$ cat src/rtl/semaforo_pkg.sv
// Shared types, light codes and head decoding for the traffic-light controller.
package semaforo_pkg;

    localparam int unsigned LIGHT_W = 3;
    localparam int unsigned PHASE_W = 3;

    typedef enum logic [PHASE_W-1:0] {
        ALLRED_NS = 3'd0,
        NS_GREEN  = 3'd1,
        NS_YELLOW = 3'd2,
        ALLRED_LO = 3'd3,
        LO_GREEN  = 3'd4,
        LO_YELLOW = 3'd5,
        FLASH     = 3'd6
    } state_e;

    // Head encoding is {red,yellow,green}
    localparam logic [LIGHT_W-1:0] RED = 3'b100;
    localparam logic [LIGHT_W-1:0] YEL = 3'b010;
    localparam logic [LIGHT_W-1:0] GRN = 3'b001;
    localparam logic [LIGHT_W-1:0] OFF = 3'b000;

    typedef struct packed {
        logic [LIGHT_W-1:0] n_s;
        logic [LIGHT_W-1:0] l_o;
    } heads_t;

    // Light pattern for both heads in a given state; flash only matters in FLASH
    function automatic heads_t decode_heads(input state_e s, input logic fl);
        heads_t h;
        h.n_s = RED;
        h.l_o = RED;
        case (s)
            NS_GREEN:  h.n_s = GRN;
            NS_YELLOW: h.n_s = YEL;
            LO_GREEN:  h.l_o = GRN;
            LO_YELLOW: h.l_o = YEL;
            FLASH: begin
                h.n_s = fl ? YEL : OFF;
                h.l_o = fl ? YEL : OFF;
            end
            default: begin
                h.n_s = RED;
                h.l_o = RED;
            end
        endcase
        return h;
    endfunction

endpackage

$ cat src/rtl/semaforo_if.sv
// Sensor/time-base inputs and signal-head outputs of one intersection.
interface semaforo_if;

    logic                             tick;
    logic                             req_ns;
    logic                             req_lo;
    logic                             emerg;
    logic [semaforo_pkg::LIGHT_W-1:0] n_s;
    logic [semaforo_pkg::LIGHT_W-1:0] l_o;
    logic [semaforo_pkg::PHASE_W-1:0] phase;

    modport master (
        output tick, req_ns, req_lo, emerg,
        input  n_s, l_o, phase
    );

    modport slave (
        input  tick, req_ns, req_lo, emerg,
        output n_s, l_o, phase
    );

endinterface

$ cat src/rtl/semaforo_timer.sv
// Saturating tick counter for phase durations; elapsed = count + 1.
module semaforo_timer #(
    parameter int unsigned TW = 4
) (
    input  logic        clk,
    input  logic        rst,
    input  logic        i_clr,
    input  logic        i_en,
    output logic [TW:0] o_elapsed_c
);

    localparam int unsigned  EW  = TW + 1;
    localparam logic [TW-1:0] SAT = '1;

    logic [TW-1:0] r_count;

    // Clear on phase change, otherwise count ticks up to saturation
    always_ff @(posedge clk) begin
        if (rst) begin
            r_count <= '0;
        end else if (i_clr) begin
            r_count <= '0;
        end else if (i_en && (r_count != SAT)) begin
            r_count <= r_count + TW'(1);
        end
    end

    // One extra bit so a saturated count still reports a larger elapsed value
    assign o_elapsed_c = EW'(r_count) + EW'(1);

endmodule

$ cat src/rtl/semaforo_ctrl.sv
// Timed two-way traffic-light sequencer with demand latches and emergency flash.
module semaforo_ctrl
    import semaforo_pkg::*;
#(
    parameter int unsigned MIN_GREEN = 4,
    parameter int unsigned MAX_GREEN = 10,
    parameter int unsigned YELLOW_T  = 2,
    parameter int unsigned ALLRED_T  = 1,
    parameter int unsigned TW        = 4
) (
    input  logic       clk,
    input  logic       rst,
    semaforo_if.slave  bus
);

    localparam int unsigned   EW       = TW + 1;
    localparam logic [EW-1:0] L_MIN    = EW'(MIN_GREEN);
    localparam logic [EW-1:0] L_MAX    = EW'(MAX_GREEN);
    localparam logic [EW-1:0] L_YELLOW = EW'(YELLOW_T);
    localparam logic [EW-1:0] L_ALLRED = EW'(ALLRED_T);

    state_e        r_state;
    logic          r_flash;
    logic          r_pend_ns;
    logic          r_pend_lo;
    heads_t        r_heads;

    state_e        w_next_state;
    logic          w_next_flash;
    logic          w_next_pend_ns;
    logic          w_next_pend_lo;
    logic          w_state_chg;
    heads_t        w_heads;
    logic [EW-1:0] w_elapsed;

    semaforo_timer #(.TW(TW)) u_timer (
        .clk         (clk),
        .rst         (rst),
        .i_clr       (w_state_chg),
        .i_en        (bus.tick),
        .o_elapsed_c (w_elapsed)
    );

    // State, flash phase, demand latches and registered head patterns
    always_ff @(posedge clk) begin
        if (rst) begin
            r_state   <= ALLRED_NS;
            r_flash   <= 1'b0;
            r_pend_ns <= 1'b0;
            r_pend_lo <= 1'b0;
            r_heads   <= '{n_s: RED, l_o: RED};
        end else begin
            r_state   <= w_next_state;
            r_flash   <= w_next_flash;
            r_pend_ns <= w_next_pend_ns;
            r_pend_lo <= w_next_pend_lo;
            r_heads   <= w_heads;
        end
    end

    // Next-state, latch and output decode; emergency overrides all timing
    always_comb begin
        w_next_state   = r_state;
        w_next_flash   = 1'b0;
        w_next_pend_ns = r_pend_ns;
        w_next_pend_lo = r_pend_lo;
        w_state_chg    = 1'b0;
        w_heads        = '{n_s: RED, l_o: RED};

        if (bus.emerg) begin
            w_next_state = FLASH;
        end else if (r_state == FLASH) begin
            w_next_state = ALLRED_NS;
        end else if (bus.tick) begin
            case (r_state)
                ALLRED_NS: if (w_elapsed >= L_ALLRED) w_next_state = NS_GREEN;
                NS_GREEN: begin
                    if (r_pend_lo && (((w_elapsed >= L_MIN) && !bus.req_ns) ||
                                      (w_elapsed >= L_MAX)))
                        w_next_state = NS_YELLOW;
                end
                NS_YELLOW: if (w_elapsed >= L_YELLOW) w_next_state = ALLRED_LO;
                ALLRED_LO: if (w_elapsed >= L_ALLRED) w_next_state = LO_GREEN;
                LO_GREEN: begin
                    if (r_pend_ns && (((w_elapsed >= L_MIN) && !bus.req_lo) ||
                                      (w_elapsed >= L_MAX)))
                        w_next_state = LO_YELLOW;
                end
                LO_YELLOW: if (w_elapsed >= L_YELLOW) w_next_state = ALLRED_NS;
                default:   w_next_state = ALLRED_NS;
            endcase
        end

        w_state_chg = (w_next_state != r_state);

        // Flash only toggles while staying in FLASH; it restarts dark on entry
        if ((r_state == FLASH) && bus.emerg)
            w_next_flash = r_flash ^ bus.tick;

        // Latches set on demand, cleared on entry to the served green (clear wins)
        w_next_pend_ns = r_pend_ns | (bus.req_ns && (r_state != NS_GREEN));
        w_next_pend_lo = r_pend_lo | (bus.req_lo && (r_state != LO_GREEN));
        if ((w_next_state == NS_GREEN) && (r_state != NS_GREEN))
            w_next_pend_ns = 1'b0;
        if ((w_next_state == LO_GREEN) && (r_state != LO_GREEN))
            w_next_pend_lo = 1'b0;

        w_heads = decode_heads(w_next_state, w_next_flash);
    end

    assign bus.n_s   = r_heads.n_s;
    assign bus.l_o   = r_heads.l_o;
    assign bus.phase = r_state;

endmodule

$ cat src/flat_wrapper.sv
// flat-port wrapper written by rule: the top's interface ports become plain ports
module semaforo_ctrl_flat import semaforo_pkg::*;
#(
    parameter int unsigned MIN_GREEN = 4,
    parameter int unsigned MAX_GREEN = 10,
    parameter int unsigned YELLOW_T  = 2,
    parameter int unsigned ALLRED_T  = 1,
    parameter int unsigned TW        = 4
)
  (clk, rst, bus_tick, bus_req_ns, bus_req_lo, bus_emerg, bus_n_s, bus_l_o, bus_phase);
  semaforo_if bus_i ();
  input  logic clk;
  input  logic rst;
  input wire logic [$bits(bus_i.tick)-1:0] bus_tick;
  input wire logic [$bits(bus_i.req_ns)-1:0] bus_req_ns;
  input wire logic [$bits(bus_i.req_lo)-1:0] bus_req_lo;
  input wire logic [$bits(bus_i.emerg)-1:0] bus_emerg;
  output wire logic [$bits(bus_i.n_s)-1:0] bus_n_s;
  output wire logic [$bits(bus_i.l_o)-1:0] bus_l_o;
  output wire logic [$bits(bus_i.phase)-1:0] bus_phase;
  assign bus_i.tick = bus_tick;
  assign bus_i.req_ns = bus_req_ns;
  assign bus_i.req_lo = bus_req_lo;
  assign bus_i.emerg = bus_emerg;
  assign bus_n_s = bus_i.n_s;
  assign bus_l_o = bus_i.l_o;
  assign bus_phase = bus_i.phase;
  semaforo_ctrl #(.MIN_GREEN(MIN_GREEN), .MAX_GREEN(MAX_GREEN), .YELLOW_T(YELLOW_T), .ALLRED_T(ALLRED_T), .TW(TW)) u_core (.clk(clk), .rst(rst), .bus(bus_i));
endmodule
$ cat config.mk
export PLATFORM = ihp-sg13g2
export DESIGN_NAME = semaforo_ctrl_flat
export DESIGN_NICKNAME = d
export VERILOG_FILES = /design/src/rtl/semaforo_pkg.sv /design/src/rtl/semaforo_if.sv /design/src/rtl/semaforo_timer.sv /design/src/rtl/semaforo_ctrl.sv /design/src/flat_wrapper.sv
export SDC_FILE = /design/constraint.sdc
export NUM_CORES = 1
export LEC_CHECK = 0
export ABC_AREA = 0
export BUFFER_PORTS_ARGS = -buffer_cell sg13g2_buf_2
export CORE_AREA = 25 25 105 108
export CTS_CLUSTER_SIZE = 4
export DETAILED_ROUTE_END_ITERATION = 8
export DIE_AREA = 0 0 130 133
export GPL_ROUTABILITY_DRIVEN = 0
export HOLD_SLACK_MARGIN = 0.06
export PLACE_DENSITY = 0.53
export RECOVER_POWER = 100
export SLEW_MARGIN = 20
export SYNTH_ARGS = -nofsm -noshare
export SYNTH_HDL_FRONTEND = slang
export SYNTH_SLANG_ARGS = --single-unit
$ cat constraint.sdc
create_clock -name clk -period 1.7 [get_ports clk]
set_input_delay 0.085 -clock clk [delete_from_list [all_inputs] [get_ports clk]]
set_output_delay 0.085 -clock clk [all_outputs]
set_load 0.02 [all_outputs]
$ cat ihp-sg13g2_excerpts/config.mk
# From ihp-sg13g2/config.mk (excerpt)
# A value set with ?= is a default, which the design's own settings replace.
export DONT_USE_CELLS += \
sg13g2_lgcp_1 \
sg13g2_sighold \
sg13g2_slgcp_1 \
sg13g2_dfrbp_2
export CORE_MARGIN ?= 17.5
export PLACE_DENSITY ?= 0.65
export MIN_ROUTING_LAYER    ?= Metal2
export MAX_ROUTING_LAYER    ?= Metal5
$ cat ihp-sg13g2_excerpts/tech.lef
# From ihp-sg13g2/lef/sg13g2_tech.lef (excerpt)
LAYER Metal2
  TYPE ROUTING ;
  DIRECTION VERTICAL ;
  PITCH 0.48 ;
  WIDTH 0.20 ;
END Metal2
LAYER Metal3
  TYPE ROUTING ;
  DIRECTION HORIZONTAL ;
  PITCH 0.42 ;
  WIDTH 0.20 ;
END Metal3
LAYER Metal4
  TYPE ROUTING ;
  DIRECTION VERTICAL ;
  PITCH 0.48 ;
  WIDTH 0.20 ;
END Metal4
LAYER Metal5
  TYPE ROUTING ;
  DIRECTION HORIZONTAL ;
  PITCH 0.42 ;
  WIDTH 0.20 ;
END Metal5
# From ihp-sg13g2/lef/sg13g2_stdcell.lef (excerpt)
SITE CoreSite
  CLASS CORE ;
  SIZE 0.48 BY 3.78 ;
END CoreSite
$ cat ihp-sg13g2_excerpts/setRC.tcl
# From ihp-sg13g2/setRC.tcl (excerpt)
# Resistance in kohm and capacitance in pF, per um of wire. Final timing uses extracted values instead.
set_layer_rc -layer Metal2 -resistance 2.53519E-03 -capacitance 1.69121E-04
set_layer_rc -layer Metal3 -resistance 1.54329E-03 -capacitance 1.82832E-04
set_layer_rc -layer Metal4 -resistance 6.31424E-04 -capacitance 1.66454E-04
set_layer_rc -layer Metal5 -resistance 6.84051E-04 -capacitance 8.57431E-05
set_wire_rc -signal -resistance 2.07259E-03 -capacitance 1.73072E-04
set_wire_rc -clock -resistance 2.48603E-03 -capacitance 1.44812E-04
$ cat ihp-sg13g2_excerpts/cells.lib
/* Parts of the Liberty data used for synthesis and timing (excerpt, values as in the source).
   Cells: for some kinds of gate, the type with the most total area after synthesis (run 1). Some
   cells of the worst setup path after layout (run 1) are included. Delay tables are given for some
   arcs of that path, cut to the rows and columns near its slews and loads. Further tables are
   examples, with their first few index points only. Everything else is left out. */
/* ihp-sg13g2/lib/sg13g2_stdcell_typ_1p20V_25C.lib */
library (sg13g2_stdcell_typ_1p20V_25C) {
  delay_model : table_lookup;
  capacitive_load_unit (1,pf);
  leakage_power_unit : "1pW";
  time_unit : "1ns";
  voltage_unit : "1V";
  nom_temperature : 25;
  nom_voltage : 1.2;
  operating_conditions (sg13g2_stdcell_typ_1p20V_25C) {
    process : 1;
    temperature : 25;
    voltage : 1.2;
  }
  power_lut_template (POWER_7x7ds1) {
    variable_1 : input_transition_time;
    variable_2 : total_output_net_capacitance;
  }
  lu_table_template (TIMING_DELAY_7x7ds1) {
    variable_1 : input_net_transition;
    variable_2 : total_output_net_capacitance;
  }
  power_lut_template (passive_POWER_7x1ds1) {
    variable_1 : input_transition_time;
  }
  cell (sg13g2_a21oi_1) {
    area : 9.072;
    cell_leakage_power : 114.477;
    pin (Y) {
      direction : "output";
      function : "!((A1*A2)+B1)";
      internal_power () {
        related_pin : "B1";
        rise_power (POWER_7x7ds1) {
          index_1 ("0.0186, 0.0966");
          index_2 ("0.001, 0.0234, 0.039");
          values ( \
            "0.00220478, 0.00264468, 0.0026041", \
            "0.00214634, 0.00240001, 0.00244723" \
          );
        }
      }
    }
    pin (A1) {
      direction : "input";
      capacitance : 0.00301392;
      rise_capacitance : 0.00298592;
      fall_capacitance : 0.00304192;
    }
    pin (A2) {
      direction : "input";
      capacitance : 0.00304949;
      rise_capacitance : 0.00309582;
      fall_capacitance : 0.00300316;
    }
    pin (B1) {
      direction : "input";
      capacitance : 0.00287829;
      rise_capacitance : 0.0029488;
      fall_capacitance : 0.00280779;
    }
  }
  cell (sg13g2_and2_1) {
    area : 9.072;
    pin (X) {
      direction : "output";
      function : "(A*B)";
      timing () {
        related_pin : "B";
        timing_sense : positive_unate;
        timing_type : combinational;
        cell_fall (TIMING_DELAY_7x7ds1) {
          index_1 ("0.0966, 0.174");
          index_2 ("0.001, 0.0234");
          values ( \
            "0.0973659, 0.155017", \
            "0.120862, 0.179861" \
          );
        }
      }
    }
    pin (A) {
      direction : "input";
      capacitance : 0.00254256;
      rise_capacitance : 0.00254437;
      fall_capacitance : 0.00254074;
    }
    pin (B) {
      direction : "input";
      capacitance : 0.00253612;
      rise_capacitance : 0.0025895;
      fall_capacitance : 0.00248274;
    }
  }
  cell (sg13g2_buf_1) {
    area : 7.2576;
    pin (X) {
      direction : "output";
      function : "A";
      timing () {
        related_pin : "A";
        timing_sense : positive_unate;
        timing_type : combinational;
        cell_fall (TIMING_DELAY_7x7ds1) {
          index_1 ("0.0186, 0.0966, 0.174");
          index_2 ("0.001, 0.0234");
          values ( \
            "0.0526983, 0.107891", \
            "0.0854813, 0.142136", \
            "0.105421, 0.163464" \
          );
        }
      }
    }
    pin (A) {
      direction : "input";
      capacitance : 0.00226339;
      rise_capacitance : 0.00229273;
      fall_capacitance : 0.00223405;
    }
  }
  cell (sg13g2_dfrbpq_1) {
    area : 48.9888;
    cell_leakage_power : 510.516;
    pin (Q) {
      direction : "output";
      function : "IQ";
      timing () {
        related_pin : "CLK";
        timing_sense : non_unate;
        timing_type : rising_edge;
        cell_fall (TIMING_DELAY_7x7ds1) {
          index_1 ("0.0186, 0.0966, 0.174");
          index_2 ("0.0234, 0.039");
          values ( \
            "0.209118, 0.243731", \
            "0.246853, 0.281603", \
            "0.272107, 0.306819" \
          );
        }
      }
    }
    pin (CLK) {
      direction : "input";
      capacitance : 0.00276968;
      rise_capacitance : 0.00296935;
      fall_capacitance : 0.00253673;
      internal_power () {
        rise_power (passive_POWER_7x1ds1) {
          index_1 ("0.0186, 0.0966, 0.174");
          values ( \
            "0.0110468, 0.0106605, 0.0106869" \
          );
        }
      }
    }
    pin (D) {
      direction : "input";
      capacitance : 0.00141962;
      rise_capacitance : 0.00140953;
      fall_capacitance : 0.00142972;
    }
    pin (RESET_B) {
      direction : "input";
      capacitance : 0.00508666;
      rise_capacitance : 0.00509659;
      fall_capacitance : 0.00507838;
    }
    ff (IQ,IQN) {
      clear : "RESET_B'";
      clocked_on : "CLK";
      next_state : "D";
    }
  }
  cell (sg13g2_nand2b_1) {
    area : 9.072;
    pin (Y) {
      direction : "output";
      function : "!(!A_N*B)";
      timing () {
        related_pin : "A_N";
        timing_sense : positive_unate;
        timing_type : combinational;
        cell_fall (TIMING_DELAY_7x7ds1) {
          index_1 ("0.0186, 0.0966, 0.174");
          index_2 ("0.001, 0.0234");
          values ( \
            "0.0626503, 0.158686", \
            "0.0948581, 0.191487", \
            "0.11484, 0.211766" \
          );
        }
      }
    }
    pin (A_N) {
      direction : "input";
      capacitance : 0.00224218;
      rise_capacitance : 0.0022721;
      fall_capacitance : 0.00221226;
    }
    pin (B) {
      direction : "input";
      capacitance : 0.00302537;
      rise_capacitance : 0.00314371;
      fall_capacitance : 0.00290704;
    }
  }
  cell (sg13g2_nor3_1) {
    area : 9.072;
    cell_leakage_power : 95.0841;
    pin (Y) {
      direction : "output";
      function : "!(A+B+C)";
    }
    pin (A) {
      direction : "input";
      capacitance : 0.00301098;
      rise_capacitance : 0.00297013;
      fall_capacitance : 0.00305182;
    }
    pin (B) {
      direction : "input";
      capacitance : 0.00302226;
      rise_capacitance : 0.00301265;
      fall_capacitance : 0.00303188;
    }
    pin (C) {
      direction : "input";
      capacitance : 0.00289876;
      rise_capacitance : 0.00297618;
      fall_capacitance : 0.00282134;
    }
  }
  cell (sg13g2_nor4_1) {
    area : 10.8864;
    pin (Y) {
      direction : "output";
      function : "!(A+B+C+D)";
      timing () {
        related_pin : "D";
        timing_sense : negative_unate;
        timing_type : combinational;
        cell_rise (TIMING_DELAY_7x7ds1) {
          index_1 ("0.0966, 0.174");
          index_2 ("0.001, 0.0234");
          values ( \
            "0.0957404, 0.36616", \
            "0.114737, 0.393262" \
          );
        }
      }
    }
    pin (A) {
      direction : "input";
      capacitance : 0.00298675;
      rise_capacitance : 0.0029524;
      fall_capacitance : 0.00302109;
    }
    pin (B) {
      direction : "input";
      capacitance : 0.003003;
      rise_capacitance : 0.00299387;
      fall_capacitance : 0.00301212;
    }
    pin (C) {
      direction : "input";
      capacitance : 0.00297233;
      rise_capacitance : 0.00298617;
      fall_capacitance : 0.00295848;
    }
    pin (D) {
      direction : "input";
      capacitance : 0.00283259;
      rise_capacitance : 0.00292446;
      fall_capacitance : 0.00274073;
    }
  }
}
### Yosys cells after proc, flatten, opt, wreduce, memory -nomap -nowiden

Cells that the tools add are included.

* mux-type cells: 14
* magnitude comparators: 4
* add/sub/neg operators: 2
* equal/unequal tests: 15
* reductions and logical operators: 18
* bitwise logic cells: 3

Operator list (number)
* 3-bit two-way mux: 9
* 3-bit equality test, second input constant: 6
* 3-bit one-hot mux with 3 select lines: 2
* 3-bit one-hot mux with 6 select lines: 1
* 1-bit logical AND: 10
* 3-bit by 2-bit equality test with 1-bit output, second input constant: 3
* 3-bit by 1-bit equality test with 1-bit output, second input constant: 2
* 2-bit OR reduction: 3
* 4-bit by 1-bit adder with 5-bit output, second input constant: 1
* 5-bit by 1-bit greater-or-equal comparator with 1-bit output, second input constant: 1
* 5-bit by 2-bit greater-or-equal comparator with 1-bit output, second input constant: 1
* 5-bit by 3-bit greater-or-equal comparator with 1-bit output, second input constant: 1
* 5-bit by 4-bit greater-or-equal comparator with 1-bit output, second input constant: 1
* 4-bit by 1-bit adder with 4-bit output, second input constant: 1
* 4-bit inequality test, second input constant: 1
* 3-bit logical NOT: 1
* 3-bit by 1-bit inequality test with 1-bit output, second input constant: 1
* 3-bit inequality test: 1
* 3-bit inequality test, second input constant: 1
* 1-bit logical NOT: 2
* 1-bit logical OR: 2
* 2-bit two-way mux: 1
* 1-bit OR: 2
* 1-bit two-way mux: 1
* 1-bit XOR: 1

* register bits after elaboration: 16
* logic and storage cells: 63
* input bits: 6
* output and inout bits: 9

### Logic depth before layout (Yosys ltp)

Gate-level depths: netlist (run 1).

* depth after elaboration: 13
* mapped depth: 7
* mapped depth without buffers: 6

### Hierarchy

From an unflattened synthesis (run 1), not the netlist that was laid out.

* cell total of the unflattened synthesis: 130
* area total of the unflattened synthesis: 1954.0 um^2

Modules (own cells, without submodules)
* semaforo_ctrl: cells an instance 101, seq. area each 587.9 um^2, times used 1, area an instance 1489.5 um^2
* semaforo_timer: cells an instance 29, seq. area each 196.0 um^2, times used 1, area an instance 464.5 um^2

### Worst setup path before layout (run 1)

Ideal clock, no wire load.

* kind: reg2reg
* start point: reg u_core.r_state[2] (netlist: u_core.bus.phase[2])
* end point: reg u_core.r_pend_lo
* path buffers: 1
* cell stages (with the launch flop): 8
* data required time: 1.562 ns
* setup slack: 0.543 ns
* period minus slack after synthesis: 1.157 ns
* arrival time: 1.018 ns
* setup time: 0.138 ns
* cell sequence: dfrbpq_1 buf_4 nand2b_2 nor4_2 a21oi_1 and2_1 and2_1 a221oi_1

* longest elaborated chain between the ends: 8
* elaborated cells on any way between the ends: 23
* classes of those cells: eq/ne (8); mux (10); bitwise (1); reduce/logical (4)

Ends and longest elaborated chain
* start: declaration: RTL line semaforo_ctrl.sv:22 `state_e r_state;`
* start signal: assignment: RTL line semaforo_ctrl.sv:53 `r_state <= w_next_state;`
* 3-bit equality test, or another cell as far along: RTL line semaforo_ctrl.sv:75 `case (r_state)`
* 3-bit one-hot mux with 6 select lines: RTL line semaforo_ctrl.sv:75
* 3-bit two-way mux: RTL line semaforo_ctrl.sv:74 `end else if (bus.tick) begin`
* 3-bit two-way mux: RTL line semaforo_ctrl.sv:72 `end else if (r_state == FLASH) begin`
* 3-bit two-way mux: RTL line semaforo_ctrl.sv:70 `if (bus.emerg) begin`
* 3-bit equality test: RTL line semaforo_ctrl.sv:105 `if ((w_next_state == LO_GREEN) && (r_state != LO_GREEN))`
* 1-bit logical AND: RTL line semaforo_ctrl.sv:105
* 2-bit OR reduction (no line)
* end signal: assignment: RTL line semaforo_ctrl.sv:56 `r_pend_lo <= w_next_pend_lo;`
* end: declaration: RTL line semaforo_ctrl.sv:25 `logic r_pend_lo;`

Several ways; a longest one is shown, not always the timed one.
A chain may end at the register's enable or synchronous reset.

### Worst setup path in the final report (run 1)

* start point: reg u_core.r_state[1] (netlist: u_core.bus.phase[1])
* end point: reg u_core.r_pend_lo

The elaborated chain is that of the path after synthesis.

### Use of the excerpt's cells after synthesis (run 1)

Cells by type
* dfrbpq_1: number 16, area 783.8 um^2
* a21oi_1: number 10, area 90.7 um^2
* nor3_1: number 10, area 90.7 um^2
* nor4_1: number 4, area 43.5 um^2
* and2_1: number 4, area 36.3 um^2
* nand2b_1: number 3, area 27.2 um^2
* buf_1: number 1, area 7.3 um^2
* other types (24): number 75, area 781.8 um^2
* total: number 123, area 1861.3 um^2

### Worst setup path after layout (run 1), arc by arc

Extracted parasitics: loads include the wires, and delays are computed at the effective capacitance, not at the whole load.

* kind: reg2reg
* clock arrival at the launching flip-flop: 0.1776 ns

Arcs
* dfrbpq_1: pins CLK -> Q, edge in and out rise -> fall, input wire delay 0.0000 ns, slew at the input 0.0351 ns, fanout 6, load capacitance 0.0248 pF, cell delay 0.2198 ns, arrival at the output 0.3974 ns
* buf_1: pins A -> X, edge in and out fall -> fall, input wire delay 0.0005 ns, slew at the input 0.0818 ns, fanout 5, load capacitance 0.0217 pF, cell delay 0.1312 ns, arrival at the output 0.5291 ns
* nand2b_1: pins A_N -> Y, edge in and out fall -> fall, input wire delay 0.0001 ns, slew at the input 0.0758 ns, fanout 4, load capacitance 0.0167 pF, cell delay 0.1539 ns, arrival at the output 0.6830 ns
* nor4_1: pins D -> Y, edge in and out fall -> rise, input wire delay 0.0002 ns, slew at the input 0.1122 ns, fanout 3, load capacitance 0.0145 pF, cell delay 0.2629 ns, arrival at the output 0.9461 ns
* a21oi_1: pins A2 -> Y, edge in and out rise -> fall, input wire delay 0.0002 ns, slew at the input 0.2934 ns, fanout 3, load capacitance 0.0124 pF, cell delay 0.1812 ns, arrival at the output 1.1276 ns
* and2_1: pins B -> X, edge in and out fall -> fall, input wire delay 0.0001 ns, slew at the input 0.1199 ns, fanout 4, load capacitance 0.0181 pF, cell delay 0.1487 ns, arrival at the output 1.2764 ns
* and2_1: pins A -> X, edge in and out fall -> fall, input wire delay 0.0002 ns, slew at the input 0.0664 ns, fanout 1, load capacitance 0.0040 pF, cell delay 0.0844 ns, arrival at the output 1.3610 ns
* a221oi_1: pins B1 -> Y, edge in and out fall -> rise, input wire delay 0.0000 ns, slew at the input 0.0256 ns, fanout 1, load capacitance 0.0018 pF, cell delay 0.1054 ns, arrival at the output 1.4664 ns

* arrival time: 1.4664 ns
* data required time: 1.7427 ns
* setup slack: 0.2763 ns

==> summary.md, run 1 <==
| Metric | Value |
|---|---|
| Run status | completed |
| PortBufs | 14 |
| Initial Util | 0.296 |
| Via density | slightly above 6 |
| First-pass GRT wire length | about 5700 microns |
| Most instantiated cells after synthesis | dfrbpq_1, nor2_1, a21oi_1, nor3_1, inv_1 |
| GRT Overall Usage | 0.0294 |
| CTS tree | done |
| CP max FO | 6 |
| CP max-delay cell | nor4_1 |
| Synth area leaders | dfrbpq_1, a21oi_1, nor3_1 |
| Pre-antenna DRT Iters | 4 |
| Synth warn | 1 |
| Static Leak | 267 nW |
| Initial DRC Count | 44 |
| Die height | 133 microns |
| DRC | 0 |
| Synth Flop Type | dfrbpq_1 |
| Setup TNS | 0 ps |
| Clock Skew | 2.94 ps |
| Crit Path Class | reg2reg |
| Top Layer Used | Metal4 |
| PwrDens | 398 nW/um^2 |
| Cells after Synth | 123 |
| GR Overflow Total | 0 |
| Endpoints failing setup | 0 |
| Hold_buf cts | 0 |
| Worst setup SP type | flop |
| Minimum clock period | 1420 ps |
| Dpl cell area | a little over 2000 sq um |
| Share of layout cells above drive strength 1 | 0.108 |
| CTS Buffer Depth | 2 |
| IO Count | 15 |
| Post-DP HPWL | 2830 microns |
| Core ar. | 6290 sq um |
| CP Data Required Time | 1740 ps |
| Initial antenna violation count | 0 |
| Syn-to-layout area delta | 12.1% |
| Sw Pwr | 0.000157 W |
| Via count | 956 |
| WL per Instance | about 22 microns |
| Most frequent cell after synthesis | dfrbpq_1 |
| Switch share | 0.189 |
| Register share of total power | 0.646 |
| Worst setup EP type | flop |
| Reg2Reg Depth | 7 |
| Fin crit share | 0.837 |
| Most used cell, CP | and2_1 |
| Die Wd | about 130 microns |
| Post-Synthesis Cell Area | between 1500 and 2000 sq um |
| Yosys top cell by area | dfrbpq_1 |
| Die area | ~17000 sq um |
| Clk network pwr share | 0.230 |
| Row cnt | 21 |
| Synth unique cells | 31 |
| Worst slack, placed | 348 ps |
| Min-delay worst type | in2reg |
| Resized Gates After CTS | 0 |
| Max Cap Viol | 0 |
| Vias in the first global route | 966 |
| Final slew viol count | 0 |
| Worst-Skew Late Latency | 180 ps |
| WL final | between 3000 and 4000 microns |
| PnR worst setup slack | between 200 and 300 ps |
| Comb pwr share | 0.123 |
| Worst EP arrival | approximately 1500 ps |
| CTS buffer count | 5 |
| Clock H-tree levels | 2 |
| # nets final | 166 |
| Pint | 0.000673 W |
| Hold path depth | 2 |
| Top cell type's share of synthesized area | 0.421 |
| Metal3 routed WL | 1540 microns |
| Maximum vdd drop | 1820 uV |
| Cell Chain, Critical Path | buf_1 > nand2b_1 > nor4_1 > a21oi_1 > and2_1 > and2_1 > a221oi_1 |
| Setup repair after global routing missed its margin | no |
| Worst-margin pin slew | 293 ps |
| Slowest stage delay, CP | ~260 ps |
| Max-fanout violation count | 0 |
| Inserted Diodes | 0 |
| Antenna-violating nets left | 0 |
| Hold Fails Final Rpt | 0 |
| Clk root buf | buf_4 |
| # clock sinks | 16 |
| Sequential fraction of the synthesis area | 0.421 |
| Tap cells | 0 |
| Avg Cell Area, Syn | ~15 sq um |
| DRT Metal2 WL | 1820 microns |
| Final Cell Area | approximately 2100 sq um |
| Max-slew headroom | 0.883 |
| Largest net degree at the start of global routing | 9 |
| Routed length on Metal4 | 89 microns |
| Yosys reg bits | 16 |
| FILL cells | 429 |
| Post-CTS Setup Repair Bufs | 0 |
| CTS clk-pin slew, worst paths | 40 ps |
| Fmax | about 700 MHz |
-- per-stage QoR --
stage / total power [W] / hold slack, ps / instances / util
finish: 0.000830 / 112 / 158 / 0.332
global route: 0.000871 / 115 / 158 / 0.332
CTS: 0.000845 / 108 / 158 / 0.338
detailed placement: 0.000649 / 303 / 153 / 0.326
global placement: 0.000649 / 304 / 153 / 0.326
floorplan: 0.000617 / 141 / 138 / -
-- power by group through the flow --
stage	clock, W	sequential (W)	combinational, W
5_1_grt	0.000216	0.000538	0.000116
4_1_cts	0.000202	0.000537	0.000106
3_5_place_dp	0	0.000542	0.000106
6_report	0.000191	0.000537	0.000103
3_3_place_gp	0	0.000542	0.000108
2_1_floorplan	0	0.000546	0.0000707
-- cells by family after synthesis --
logic type,synth area share
simple gates,0.321
compound gates,0.166
flops,0.421
buf+inv,0.0809
xor+xnor,0.00780
other cells,0.00390
-- layout make-up --
cell class              instances  area, sq um  share of cell area
inverters                       8         43.5              0.0209
flip-flops and latches         16          784               0.376
repair buffers                 22          169              0.0809
multi-input cells              91          902               0.432
tie cells                      16          116              0.0557
clock buffers                   5         72.6              0.0348
-- per-layer routing --
layer | track usage | vias to the layer above
Metal2 | 0.0740 | 429
Metal4 | 0 | 0
Metal5 | 0 | -
Metal1 | - | 502
Metal3 | 0.0468 | 25
-- state kept, by name, summed over array words and instances, names as in the netlist --
register                flops
u_core.u_timer.r_count      4
u_core.bus.l_o              3
u_core.bus.phase            3
u_core.r_flash              1
u_core.bus.n_s              3
u_core.r_pend_lo            1
u_core.r_pend_ns            1
-- path summary, 6_finish.rpt --
path                                         end  slack [ps]           startpoint
worst min register to register  u_core.r_pend_lo         310     u_core.r_pend_lo
worst max-delay path            u_core.r_pend_lo         280  u_core.bus.phase[1]
worst min-delay path            u_core.r_pend_lo         110                  rst
worst max register to register  u_core.r_pend_lo         280  u_core.bus.phase[1]
-- cells in the final DEF, fill, tap and decap left out, types with 2 or more instances in the layout --
| cell type | instances |
|---|---|
| nor4_1 | 5 |
| nand2b_1 | 3 |
| buf_2 | 5 |
| or2_1 | 2 |
| and2_1 | 4 |
| nor2_1 | 11 |
| nor2_2 | 2 |
| nor4_2 | 2 |
| a21o_1 | 2 |
| buf_4 | 5 |
| dfrbpq_1 | 16 |
| nor2b_1 | 6 |
| a221oi_1 | 4 |
| tiehi | 16 |
| nor3_1 | 11 |
| nand2_1 | 6 |
| o21ai_1 | 6 |
| nand3_1 | 4 |
| a22oi_1 | 6 |
| inv_1 | 8 |
| buf_1 | 17 |
| a21oi_1 | 10 |
-- worst max-delay path: cells and delay by family, from the launching register on --
| kind | cells | cell delay, ps |
|---|---|---|
| flops | 1 | 220 |
| compound gates | 2 | 290 |
| buf+inv | 1 | 130 |
| simple gates | 4 | 640 |
(Power assumes the default switching activity.)
==> run 2, diff against run 1 <==
- PLACE_DENSITY: 0.53 -> 0.55
- clock period: 1.7 -> 1.3 ns (I/O delays scaled with it)
==> run 2 against run 1 <==
Effect of this change: sequential share of layout area decreased by 2.4 points; global-route usage increased by 0.086 points; cell count increased by 6.3%; cell area increased by 7.2%; wire length increased by 8.0%; clock skew increased by 2.5 ps; setup slack got worse by 190 ps; worst hold slack got worse by 23 ps; clock power increased by 35%.
==> summary.md, run 2 (synthesis results as in run 1) <==
| Metric | Value |
|---|---|
| GRT Overall Usage | 0.0302 (was 0.0294) |
| Row cnt | 21 (unchanged) |
| Initial antenna violation count | 0 (unchanged) |
| Dpl cell area | 2080 sq um (was 2050 sq um) |
| Clock Skew | 5.44 ps (was 2.94 ps) |
| Share of layout cells above drive strength 1 | 0.179 (was 0.108) |
| Hold_buf cts | 0 (unchanged) |
| Die height | 133 microns (unchanged) |
| Top reg by flops | u_core.u_timer.r_count (unchanged) |
| Register share of total power | 0.630 (was 0.646) |
| Hold Fails Final Rpt | 0 (unchanged) |
| Layout Utilization | 0.356 (was 0.332) |
| Die area | 17300 sq um (unchanged) |
| Min-delay worst type | in2reg (unchanged) |
| Comb pwr share | 0.139 (was 0.123) |
| Endpoints failing setup | 0 (unchanged) |
| Worst setup SP type | flop (unchanged) |
| Worst setup EP type | flop (unchanged) |
| Largest register FFs | 4 (unchanged) |
| Reg2Reg Depth | 6 (was 7) |
| Run status | completed (unchanged) |
| Antenna-violating nets left | 0 (unchanged) |
| Clock H-tree levels | 2 (unchanged) |
| Max-fanout violation count | 0 (unchanged) |
| Vias in the first global route | 975 (was 966) |
| FILL cells | 424 (was 429) |
| WL per Instance | 22.1 microns (was 21.8 microns) |
| CP max FO | 6 (unchanged) |
| Reg2Reg Setup Slack | 90 ps (was 280 ps) |
| Static Leak | 257 nW (was 267 nW) |
| Minimum clock period | 1210 ps (was 1420 ps) |
| Initial Util | 0.296 (unchanged) |
| Fmax | 824 MHz (was 702 MHz) |
| Pre-antenna DRT Iters | 4 (unchanged) |
| Syn-to-layout area delta | 20.2% (was 12.1%) |
| Clk network pwr share | 0.231 (was 0.230) |
| Fin crit share | 0.933 (was 0.837) |
| CTS tree | done (unchanged) |
| GR Overflow Total | 0 (unchanged) |
| CTS buffer count | 5 (unchanged) |
| Core ar. | 6290 sq um (unchanged) |
| Clk root buf | buf_4 (unchanged) |
| # clock sinks | 16 (unchanged) |
| PnR worst setup slack | 86.9 ps (was 276 ps) |
| CP Capture Point | u_core.u_timer.r_count[2] (was u_core.r_pend_lo) |
| Max-slew headroom | 0.921 (was 0.883) |
| Worst R2R Start | u_core.u_timer.r_count[3] (was u_core.bus.phase[1]) |
| Worst EP arrival | 1260 ps (was 1470 ps) |
| Maximum vdd drop | 3320 uV (was 1820 uV) |
| CTS clk-pin slew, worst paths | 40 ps (about the same) |
| Hold path start | rst (unchanged) |
| Tap cells | 0 (unchanged) |
| CP Data Required Time | 1350 ps (was 1740 ps) |
| Hold Slack | 89.6 ps (was 112 ps) |
| Inserted Diodes | 0 (unchanged) |
| FF-to-FF End | u_core.u_timer.r_count[2] (was u_core.r_pend_lo) |
| DRC | 0 (unchanged) |
| Pint | 0.000894 W (was 0.000673 W) |
| Switch share | 0.199 (was 0.189) |
| Final Cell Area | 2240 sq um (was 2090 sq um) |
| Final slew viol count | 0 (unchanged) |
| PwrDens | 499 nW/um^2 (was 398 nW/um^2) |
| Placed Cells | 157 (was 153) |
| CP startpoint | u_core.u_timer.r_count[3] (was u_core.bus.phase[1]) |
| Die Wd | 130 microns (unchanged) |
| Max Cap Viol | 0 (unchanged) |
| # nets final | 176 (was 166) |
| First-pass GRT wire length | 5820 microns (was 5710 microns) |
| Sw Pwr | 0.000222 W (was 0.000157 W) |
| Via count | 984 (was 956) |
| Via density | 5.86 (was 6.05) |
| Largest net degree at the start of global routing | 9 (unchanged) |
| Initial DRC Count | 26 (was 44) |
| Most frequent cells in the layout | buf_1, tiehi, dfrbpq_1 (was buf_1, dfrbpq_1, tiehi) |
| Most common cell after layout, fill and taps aside | buf_1 (unchanged) |
| PortBufs | 14 (unchanged) |
| Post-DP HPWL | 2890 microns (was 2830 microns) |
| WL final | 3720 microns (was 3450 microns) |
| IO Count | 15 (unchanged) |
| Worst slack, placed | 61.8 ps (was 348 ps) |
| CTS Buffer Depth | 2 (unchanged) |
| Non-filler cells, final | 168 (was 158) |
| Crit Path Class | reg2reg (unchanged) |
| Worst-Skew Late Latency | 190 ps (was 180 ps) |
| Worst-margin pin slew | 198 ps (was 293 ps) |
[run 2: power groups by stage]
| stage | sequential (W) | combinational (W) | clock [W] |
|---|---|---|---|
| after global placement | 0.000708 | 0.000144 | 0 |
| after CTS | 0.000702 | 0.000144 | 0.000270 |
| after detailed placement | 0.000709 | 0.000143 | 0 |
| final | 0.000703 | 0.000155 | 0.000257 |
| after global routing | 0.000705 | 0.000172 | 0.000292 |
| after floorplan | 0.000714 | 0.0000925 | 0 |
[run 2: per-layer routing]
| layer | global-route usage | wire length (microns) | up-vias |
|---|---|---|---|
| Metal3 | 0.0512 | 1670 | 20 |
| Metal1 | - | - | 526 |
| Metal4 | 0.000799 | 103 | 0 |
| Metal2 | 0.0714 | 1950 | 438 |
| Metal5 | 0 | 0 | - |
[run 2: worst min path at each step]
| stage | endpoint | cells past startpoint | slack (ps) |
|---|---|---|---|
| floorplan | u_core.r_pend_lo | 1 | 120 |
| global placement | u_core.bus.phase[0] | 2 | 280 |
| detailed placement | u_core.r_pend_lo | 2 | 280 |
| CTS | u_core.bus.phase[0] | 2 | 80 |
| global route | u_core.bus.phase[0] | 2 | 90 |
| finish | u_core.bus.phase[0] | 2 | 90 |
[run 2: final cells by class]
| cell class | instances | area [sq um] | share of cell area |
|---|---|---|---|
| sequential | 16 | 787 | 0.352 |
| timing repair buffer | 32 | 259 | 0.116 |
| inverter | 8 | 43.5 | 0.0195 |
| clock buffer | 5 | 72.6 | 0.0324 |
| tie | 16 | 116 | 0.0519 |
| multi-input combinational | 91 | 958 | 0.428 |
[run 2: timing repair]
action,4_1_cts,5_1_grt
endpoints found under the setup margin,0,13
setup buffers,0,6
resized for setup,0,7
[run 2: worst max-delay path, cell delays in order, from the launching register on]
cell and delay [ps]:
dfrbpq_1 230, or4_1 280, a22oi_1 150, a21o_1 140, nand3_1 80, buf_4 100
nor3_1 100
[run 2: metrics by stage]
step           TNS [ps]  total power [W]
6_report              0          0.00112
5_1_grt           -41.5          0.00117
4_1_cts               0          0.00112
3_5_place_dp          0         0.000852
3_3_place_gp          0         0.000852
2_1_floorplan         0         0.000807
==> run 3, diff against run 2 <==
- CORE_AREA: 25 25 105 108 -> 25 25 91 94
- DIE_AREA: 0 0 130 133 -> 0 0 116 119
- GPL_TIMING_DRIVEN: unset -> 0
- PLACE_DENSITY: 0.55 -> 0.73
==> run 3 against run 2 <==
Effect of this change: the flow now finishes with violations (setup timing); register-to-register slack got worse by 120 ps; critical endpoint is now u_core.u_timer.r_count[1]; cell area increased by 13%; total power shrank 3.3%; clock power is 30% lower; largest cell class unchanged; global-route usage rose by 1.1 points; sequential cell count is the same; via count grew 21%; clock skew is essentially flat; largest power group unchanged.
==> summary.md, run 3 (synthesis results as in run 1) <==
| Metric | Value |
|---|---|
| Worst Hold End | u_core.bus.phase[0] (unchanged) |
| CP max-delay cell | or4_1 (unchanged) |
| Minimum clock period | 1340 ps (was 1210 ps) |
| Die area | 13800 sq um (was 17300 sq um) |
| Layout Utilization | 0.604 (was 0.356) |
| Min-delay worst type | in2reg (unchanged) |
| WL per Instance | 24.8 microns (was 22.1 microns) |
| Largest register FFs | 4 (unchanged) |
| Reg2Reg Depth | 8 (was 6) |
| DRT Metal2 WL | 2590 microns (was 1950 microns) |
| Routed length on Metal4 | 418 microns (was 103 microns) |
| Final slew viol count | 0 (unchanged) |
| Die height | 119 microns (was 133 microns) |
| CTS buffer count | 5 (unchanged) |
| Post-DP HPWL | 2870 microns (was 2890 microns) |
| Via density | 6.42 (was 5.86) |
| Worst-margin pin slew | 259 ps (was 198 ps) |
| Maximum vdd drop | 3740 uV (was 3320 uV) |
| GR Overflow Total | 0 (unchanged) |
| Max-fanout violation count | 0 (unchanged) |
| Worst slack, placed | -136 ps (was 61.8 ps) |
| CTS tree | done (unchanged) |
| FILL cells | 224 (was 424) |
| Worst setup SP type | flop (unchanged) |
| IO Count | 15 (unchanged) |
| Fmax | 748 MHz (was 824 MHz) |
| Core ar. | 4190 sq um (was 6290 sq um) |
| Pre-antenna DRT Iters | 4 (unchanged) |
| First-pass GRT wire length | 6260 microns (was 5820 microns) |
| Static Leak | 120 nW (was 257 nW) |
| Clk root buf | buf_2 (was buf_4) |
| # nets final | 194 (was 176) |
| Initial antenna violation count | 0 (unchanged) |
| Via count | 1195 (was 984) |
| Hold Fails Final Rpt | 0 (unchanged) |
| Clock H-tree levels | 2 (unchanged) |
| Worst-Skew Late Latency | 180 ps (was 190 ps) |
| Worst EP arrival | 1400 ps (was 1260 ps) |
| Tap cells | 0 (unchanged) |
| Total Power | 0.00108 W (was 0.00112 W) |
| Reg2Reg Setup Slack | -40 ps (was 90 ps) |
| DRC | 0 (unchanged) |
| WL final | 4620 microns (was 3720 microns) |
| CTS Buffer Depth | 2 (unchanged) |
| Syn-to-layout area delta | 36.1% (was 20.2%) |
| Crit Path Class | reg2reg (unchanged) |
| Hold_buf cts | 0 (unchanged) |
| Hold Slack | 100 ps (was 89.6 ps) |
| Share of layout cells above drive strength 1 | 0.306 (was 0.179) |
| PnR worst setup slack | -37.6 ps (was 86.9 ps) |
| Most frequent cells in the layout | buf_1, buf_2, tiehi (was buf_1, tiehi, dfrbpq_1) |
| Hold path start | rst (unchanged) |
| Initial DRC Count | 224 (was 26) |
| Top reg by flops | u_core.u_timer.r_count (unchanged) |
| PwrDens | 426 nW/um^2 (was 499 nW/um^2) |
| Run status | complete, but fails checks (was completed) |
| Slowest stage delay, CP | 250 ps (was 280 ps) |
| Vias in the first global route | 1036 (was 975) |
| CTS clk-pin slew, worst paths | 50 ps (was 40 ps) |
| CP Data Required Time | 1360 ps (was 1350 ps) |
| Inserted Diodes | 0 (unchanged) |
| Hold path depth | 2 (unchanged) |
| Largest net degree at the start of global routing | 9 (unchanged) |
| Antenna-violating nets left | 0 (unchanged) |
| Most common cell after layout, fill and taps aside | buf_1 (unchanged) |
| Setup repair after global routing missed its margin | yes |
| FF-to-FF End | u_core.u_timer.r_count[1] (was u_core.u_timer.r_count[2]) |
| Worst R2R Start | u_core.u_timer.r_count[3] (unchanged) |
| CP max FO | 8 (was 6) |
| Failing checks | setup timing |
| Max Cap Viol | 0 (unchanged) |
| GRT Overall Usage | 0.0409 (was 0.0302) |
| Setup TNS | -108 ps (was 0 ps) |
| Fin crit share | 1.03 (was 0.933) |
| PortBufs | 14 (unchanged) |
| Row cnt | 17 (was 21) |
| Die Wd | 116 microns (was 130 microns) |
| Endpoints failing setup | 6 (was 0) |
| Worst setup EP type | flop (unchanged) |
| Metal3 routed WL | 1610 microns (was 1670 microns) |
| Cell Chain, Critical Path | buf_8 > or4_1 > buf_1 > a22oi_1 > a21o_1 > nand3_1 > buf_4 > nor3_2 (was or4_1 > a22oi_1 > a21o_1 > nand3_1 > buf_4 > nor3_1) |
| Max-slew headroom | 0.897 (was 0.921) |
| Clock Skew | 5.82 ps (was 5.44 ps) |
| Initial Util | 0.444 (was 0.296) |
| # clock sinks | 16 (unchanged) |
## run 3: layout make-up
class                   count  area (sq um)  area share
multi-input cells          91          1020       0.404
flip-flops and latches     16           789       0.312
repair buffers             46           457       0.181
tie cells                  16           116      0.0458
plain buffers               4          54.4      0.0215
inverters                   8          47.2      0.0186
clock buffers               5          45.4      0.0179
## run 3: how the worst max path moves through the flow
stage | depth (start not counted) | slack [ps] | to | from
3_5_place_dp | 8 | -140 | u_core.bus.l_o[1] | u_core.bus.phase[0]
4_1_cts | 9 | 5 | u_core.r_pend_lo | u_core.u_timer.r_count[3]
6_report | 8 | -40 | u_core.u_timer.r_count[1] | u_core.u_timer.r_count[3]
2_1_floorplan | 7 | 140 | u_core.r_pend_lo | u_core.bus.phase[2]
3_3_place_gp | 7 | 50 | u_core.r_pend_ns | u_core.u_timer.r_count[1]
5_1_grt | 9 | -130 | u_core.u_timer.r_count[1] | u_core.u_timer.r_count[2]
## run 3: timing repair
item / in CTS / in global routing
pin swaps: 7 / 22
setup buffers: 8 / 17
gates resized for setup: 11 / 31
setup endpoints to repair: 13 / 14
## run 3: per-stage QoR
step	std cells	instance area [sq um]
floorplan	138	1970
global placement	152	2100
detailed placement	159	2150
CTS	172	2310
global route	186	2530
finish	186	2530
## run 3: power breakdown
part | internal [W] | switching [W]
clock network | 0.0000759 | 0.000103
registers | 0.000690 | 0.00000786
logic | 0.0000841 | 0.000119
## run 3: layer usage
layer,vias to the layer above,track usage,part of all wire
Metal3,62,0.0534,0.35
Metal1,560,-,-
Metal4,0,0.00374,0.091
Metal5,-,0,0
Metal2,573,0.115,0.56
## run 3: critical path: cells and delay by family (launching register included)
kind,cells,cell delay [ps]
flip-flops,1,200
AND/OR/NAND/NOR,3,450
AO/OA/AOI/OAI,2,260
buffers and inverters,3,310
